### config.mk
export PLATFORM = asap7
export DESIGN_NAME = tilemap_access_arbiter
export DESIGN_NICKNAME = d
export VERILOG_FILES = /design/src/rtl/tilemap_access_arbiter.sv
export SDC_FILE = /design/constraint.sdc
export NUM_CORES = 1
export LEC_CHECK = 0
export ABC_AREA = 0
export BUFFER_PORTS_ARGS = -buffer_cell BUFx2_ASAP7_75t_R
export CAP_MARGIN = 20
export CORE_ASPECT_RATIO = 0.7
export CORE_UTILIZATION = 25
export CORNER = TC
export CTS_CLUSTER_SIZE = 16
export DETAILED_ROUTE_END_ITERATION = 12
export SLEW_MARGIN = 20
export SYNTH_ARGS = -nofsm -noshare
export SYNTH_HDL_FRONTEND = slang
export SYNTH_SLANG_ARGS = --single-unit
### constraint.sdc
# times in ps, capacitances in fF
create_clock -name clk -period 570 [get_ports clk]
set_input_delay 57 -clock clk [delete_from_list [all_inputs] [get_ports clk]]
set_output_delay 57 -clock clk [all_outputs]
set_load 5 [all_outputs]
### src/rtl/tilemap_access_arbiter.sv
`default_nettype none
// +--------------------------------------------------------------------------------------+
// | tilemap_access_arbiter: single-port tilemap RAM arbiter, display > writes > reads.   |
// | Optional stall/drop statistics ports under TILEMAP_ARB_STATS_EN.  Rev 1.0             |
// +--------------------------------------------------------------------------------------+
module tilemap_access_arbiter #(
  parameter int FIFO_DEPTH = 4,
  parameter int ADDR_W     = 13,
  parameter int TILE_W     = 9
) (
  input  logic              clk,
  input  logic              resetN,
  input  logic              disp_req,
  input  logic [3:0]        disp_stage,
  input  logic [3:0]        disp_row,
  input  logic [4:0]        disp_col,
  output logic              disp_rvalid,
  output logic [TILE_W-1:0] disp_tile,
  input  logic              wr_valid,
  output logic              wr_ready,
  input  logic [3:0]        wr_stage,
  input  logic [3:0]        wr_row,
  input  logic [4:0]        wr_col,
  input  logic [TILE_W-1:0] wr_tile,
  output logic              wr_drop,
  input  logic              lr_valid,
  output logic              lr_ready,
  input  logic [3:0]        lr_stage,
  input  logic [3:0]        lr_row,
  input  logic [4:0]        lr_col,
  output logic              lr_rvalid,
  output logic [TILE_W-1:0] lr_tile,
  output logic [4:0]        fifo_level,
`ifdef TILEMAP_ARB_STATS_EN
  output logic [15:0]       stall_cycles,
  output logic [7:0]        drop_count,
`endif
  output logic [ADDR_W-1:0] ram_addr,
  output logic              ram_we,
  output logic [TILE_W-1:0] ram_wdata,
  input  logic [TILE_W-1:0] ram_rdata
);

  localparam int         PTR_W  = (FIFO_DEPTH > 1) ? $clog2(FIFO_DEPTH) : 1;
  localparam int         ENT_W  = ADDR_W + TILE_W;
  localparam logic [4:0] C_FULL = 5'(FIFO_DEPTH);

  function automatic logic [ADDR_W-1:0] flat_addr(input logic [3:0] s, input logic [3:0] r,
                                                  input logic [4:0] c);
    return ADDR_W'(s) * ADDR_W'(300) + ADDR_W'(r) * ADDR_W'(20) + ADDR_W'(c);
  endfunction

  function automatic logic in_range(input logic [3:0] r, input logic [4:0] c);
    return (r < 4'd15) && (c < 5'd20);
  endfunction

  logic [ADDR_W-1:0] w_disp_addr, w_wr_addr, w_lr_addr;
  logic              w_disp_ok, w_wr_ok;
  logic              w_empty, w_full, w_push, w_pop, w_lr_issue, w_wr_bad;
  logic [ENT_W-1:0]  w_head;
  logic [TILE_W-1:0] w_disp_data;

  logic [ENT_W-1:0]  r_fifo_mem [FIFO_DEPTH];
  logic [PTR_W-1:0]  r_rd_ptr, r_wr_ptr;
  logic [4:0]        r_level;
  logic              r_disp_p1, r_disp_bad_p1, r_disp_bad_p2, r_lr_p1;
  logic [TILE_W-1:0] r_disp_hold, r_lr_hold;

  assign w_disp_addr = flat_addr(disp_stage, disp_row, disp_col);
  assign w_wr_addr   = flat_addr(wr_stage, wr_row, wr_col);
  assign w_lr_addr   = flat_addr(lr_stage, lr_row, lr_col);
  assign w_disp_ok   = in_range(disp_row, disp_col);
  assign w_wr_ok     = in_range(wr_row, wr_col);

  assign w_empty    = (r_level == 5'd0);
  assign w_full     = (r_level == C_FULL);
  assign wr_ready   = !w_full;
  // Reads wait for an empty FIFO so they can never overtake a buffered write.
  assign lr_ready   = !disp_req && w_empty;
  assign w_push     = wr_valid && wr_ready && w_wr_ok;
  assign w_wr_bad   = wr_valid && wr_ready && !w_wr_ok;
  assign w_pop      = !disp_req && !w_empty;
  assign w_lr_issue = lr_valid && lr_ready;
  assign w_head     = r_fifo_mem[r_rd_ptr];
  assign fifo_level = r_level;

  always_ff @(posedge clk) begin
    if (w_push) r_fifo_mem[r_wr_ptr] <= {w_wr_addr, wr_tile};
  end

  always_ff @(posedge clk or negedge resetN) begin
    if (!resetN) begin
      r_rd_ptr      <= '0;
      r_wr_ptr      <= '0;
      r_level       <= '0;
      ram_addr      <= '0;
      ram_we        <= 1'b0;
      ram_wdata     <= '0;
      r_disp_p1     <= 1'b0;
      r_disp_bad_p1 <= 1'b0;
      r_disp_bad_p2 <= 1'b0;
      r_lr_p1       <= 1'b0;
      disp_rvalid   <= 1'b0;
      lr_rvalid     <= 1'b0;
      wr_drop       <= 1'b0;
      r_disp_hold   <= '0;
      r_lr_hold     <= '0;
    end else begin
      if (w_push) r_wr_ptr <= r_wr_ptr + PTR_W'(1);
      if (w_pop)  r_rd_ptr <= r_rd_ptr + PTR_W'(1);
      case ({w_push, w_pop})
        2'b10:   r_level <= r_level + 5'd1;
        2'b01:   r_level <= r_level - 5'd1;
        default: r_level <= r_level;
      endcase

      if (disp_req) begin
        ram_addr <= w_disp_addr;
        ram_we   <= 1'b0;
      end else if (w_pop) begin
        ram_addr  <= w_head[ENT_W-1:TILE_W];
        ram_wdata <= w_head[TILE_W-1:0];
        ram_we    <= 1'b1;
      end else begin
        ram_we <= 1'b0;
        if (w_lr_issue) ram_addr <= w_lr_addr;
      end

      r_disp_p1     <= disp_req;
      r_disp_bad_p1 <= disp_req && !w_disp_ok;
      r_lr_p1       <= w_lr_issue;
      disp_rvalid   <= r_disp_p1;
      r_disp_bad_p2 <= r_disp_bad_p1;
      lr_rvalid     <= r_lr_p1;
      wr_drop       <= w_wr_bad;

      if (disp_rvalid) r_disp_hold <= w_disp_data;
      if (lr_rvalid)   r_lr_hold   <= ram_rdata;
    end
  end

  // RAM data arrives in the rvalid cycle; the hold registers keep it stable afterwards.
  assign w_disp_data = r_disp_bad_p2 ? '0 : ram_rdata;
  assign disp_tile   = disp_rvalid ? w_disp_data : r_disp_hold;
  assign lr_tile     = lr_rvalid ? ram_rdata : r_lr_hold;

`ifdef TILEMAP_ARB_STATS_EN
  always_ff @(posedge clk or negedge resetN) begin
    if (!resetN) begin
      stall_cycles <= '0;
      drop_count   <= '0;
    end else begin
      if (wr_valid && !wr_ready && (stall_cycles != 16'hFFFF)) stall_cycles <= stall_cycles + 16'd1;
      if (wr_drop && (drop_count != 8'hFF)) drop_count <= drop_count + 8'd1;
    end
  end
`endif

endmodule
`default_nettype wire
==> summary.txt <==
Flops & latches, synth: 145
Post-DP HPWL: 2370 µm
Buffers on Ports: 112
Hold Vio Cnt, Final: 0
Pwr per Cell Area: 11700 nW/µm²
Synth Flop Type: DFFHQNx1
Share of layout cells above drive strength 1: 0.380
RR Startpoint: fifo_level[3]$_DFFE_PN0P_
CTS buffer count: 17
WL/cell: 2.22 µm
Clock Sinks: 145
Synth top area cells: DFFHQNx1 19%, DFFASRHQNx1 16%, AO21x1 6.9%
Crit-path max FO: 4
VDD IR-drop max: 0.00395 V
First-pass GRT wire length: 4810 µm
Gr busiest metal: M2
Initial Util: 0.253
CTS tree: built
Worst-skew pair later-pin latency: 79 ps
Total GRT Usage: 0.0587
Final Setup Violations: 0
RSZ-0062 raised after global routing: no
DP Worst Slack: 15.9 ps
Ys Warns: 1
Post-synth top area share: 0.186
Clock buffer depth: 2
Vias: 9982
Detailed Route Iter0 Violations: 285
Synth-to-Final Area Change: 16.1%
Crit path required time: 635 ps
WP data arrival: 546 ps
M4 GRT Util: 0.0187
Leak pwr: 120 nW
Clock Skew: 7.55 ps
Seq/Total Area, Yosys: 0.343
Crit path max-delay family: compound AO/OA/AOI/OAI gates
Status: finished clean
Setup TNS: 0 ps
Rows: 72
Synth async-reset ratio: 0.393
Min-Delay Path Depth: 2
Final Cycle Share: 0.843
Worst Slack Setup Final: 89.4 ps
Final Max Tran Viols: 0
Dpl cells: 1381
Max Freq: 2080 MHz
Hold Startpoint: wr_tile[5]
Reg clk slew, reported paths: 15 ps
Die boundary height: 21.6 µm
Synth area leader: DFFHQNx1
Worst r2r path cells: 10
Crit path capture type: flip-flop
Crit path time final: 481 ps
Final wirelength: 3150 µm
M3 Track Usage GR: 0.100
Worst Tran Pin Value: 199 ps
Drt pass-1 iters: 4
Slew margin rel.: 0.378
Largest net degree at the start of global routing: 58
Total gr overflow: 0
Full die area: 650 µm²
Final routed DRC violation total: 0
DRT antenna net count: 0
CP max stage delay: 59 ps
Syn avg cell area: 0.129 µm²
Core Region: 544 µm²
Clock root cell: BUFx8
Vias in the first global route: 8921
Htree depth: 4
Hold Path Class: in -> reg
Cell Area, Synth: 138 µm²
M2 GRT Util: 0.156
Unique masters post-synth: 46
WP buf/inv: 4
Non-Filler Instances: 1422
I/O Pins: 113
Syn Inst Count: 1069
CP Class: in -> reg
Placer Congestion: 0.555
Die width: 30.0 µm
Max Cap Viol: 0
DR vias/cell: 7.02
R2R Setup Slk: 125 ps
Hold Path Sink: r_fifo_mem[2][5]$_DFFE_PP_
Total Nets Final: 1306
CP Cell Sequence: BUFx2, INVx1, AND2x2, XNOR2x2, FAx1, FAx1, INVx1, FAx1, INVx1, OA211x2, OR4x1, OA21x2, OA211x2, AO21x2, OA21x2
Diodes inserted: 0
RR Endpoint: fifo_level[3]$_DFFE_PN0P_
Critical-path top delay cell: FAx1
CP startpoint kind: primary input
## synthesized netlist by cell type, types with 2 or more instances
library cell / n
BUFx3: 2
AND4x1: 15
OAI21x1: 13
DFFHQNx1: 88
MAJx2: 15
AOI22x1: 2
OA211x2: 41
OR3x1: 39
AO31x2: 3
BUFx6f: 5
XNOR2x1: 3
DFFASRHQNx1: 57
INVx1: 113
FAx1: 16
AOI221x1: 2
XOR2x2: 25
INVx5: 2
XNOR2x2: 45
OR4x1: 5
AND3x1: 44
AOI211x1: 3
AND2x2: 72
OR2x2: 18
BUFx2: 54
OA21x2: 52
AO21x1: 109
NAND3x1: 2
NAND2x1: 79
INVx2: 5
AO221x1: 18
OA31x2: 5
AO32x1: 10
AOI21x1: 25
NOR2x1: 67
AND5x1: 2
OA22x2: 3
## cell type report
class | instances | area, µm²
clock buffers | 25 | 7.38
flip-flops and latches | 145 | 47.3
well taps | 181 | 5.28
fillers | 2445 | 384
multi-input cells | 741 | 80.0
inverters | 120 | 5.44
tie cells | 57 | 2.49
repair buffers | 146 | 11.1
clock inverters | 7 | 0.846
## registers in the layout, indices dropped and copies added (netlist names), 2 cells and up
name / cells
r_fifo_mem: 88
ram_addr: 13
r_disp_hold: 9
r_lr_hold: 9
ram_wdata: 9
fifo_level: 5
r_rd_ptr: 2
r_wr_ptr: 2
## layout by cell type, fill, tap and decap left out, types with 52 or more instances in the layout
cell type	n
AND2x2	72
AO21x1	109
BUFx2	123
DFFASRHQNx1	57
DFFHQNx1	88
INVx1	113
NAND2x1	79
NOR2x1	67
OA21x2	52
TIEHIx1	57
## per-layer routing
layer | routed length, µm | part of all wire | vias up
M7 | 0 | 0 | -
M4 | 304 | 0.096 | 71
M2 | 1460 | 0.46 | 5559
M1 | - | - | 3827
M5 | 80 | 0.025 | 0
M3 | 1300 | 0.41 | 525
M6 | 0 | 0 | 0
## metrics by stage
step	hold slack [ps]	util	cell area (µm²)	total power [W]
floorplan	35.8	-	140	0.00132
global placement	46.7	0.278	151	0.00145
detailed placement	47.0	0.278	151	0.00146
CTS	0.286	0.294	160	0.00188
global route	0.0231	0.294	160	0.00194
finish	3.80	0.294	160	0.00187
## cells by family after synthesis
logic type | synth area share
XOR/XNOR | 0.0854
flip-flops | 0.343
other | 0.000318
AND/OR/NAND/NOR | 0.224
adder cells (fa/ha/maj) | 0.0391
buffers and inverters | 0.0755
AO/OA/AOI/OAI | 0.232
## how the worst max path moves through the flow
stage | from | to | depth (start not counted)
5_1_grt | wr_stage[0] | r_fifo_mem[1][19]$_DFFE_PP_ | 15
4_1_cts | wr_stage[0] | r_fifo_mem[0][19]$_DFFE_PP_ | 15
6_report | wr_stage[0] | r_fifo_mem[2][19]$_DFFE_PP_ | 15
3_3_place_gp | wr_stage[0] | r_fifo_mem[0][19]$_DFFE_PP_ | 15
2_1_floorplan | disp_stage[0] | ram_addr[9]$_DFFE_PN0P_ | 15
3_5_place_dp | wr_stage[0] | r_fifo_mem[2][19]$_DFFE_PP_ | 15
## power breakdown
group	switching, W	internal (W)
Combinational	0.000426	0.000411
Clock	0.000144	0.000282
Sequential	0.0000860	0.000525
## repair_timing
item | CTS | global route
hold buffers | 8 | 1
setup buffers | 0 | 0
gates resized for setup | 0 | 0
setup endpoints to repair | 0 | 0
endpoints found under the hold margin | 16 | 1
Note: power is estimated with default switching activity, not from simulation.
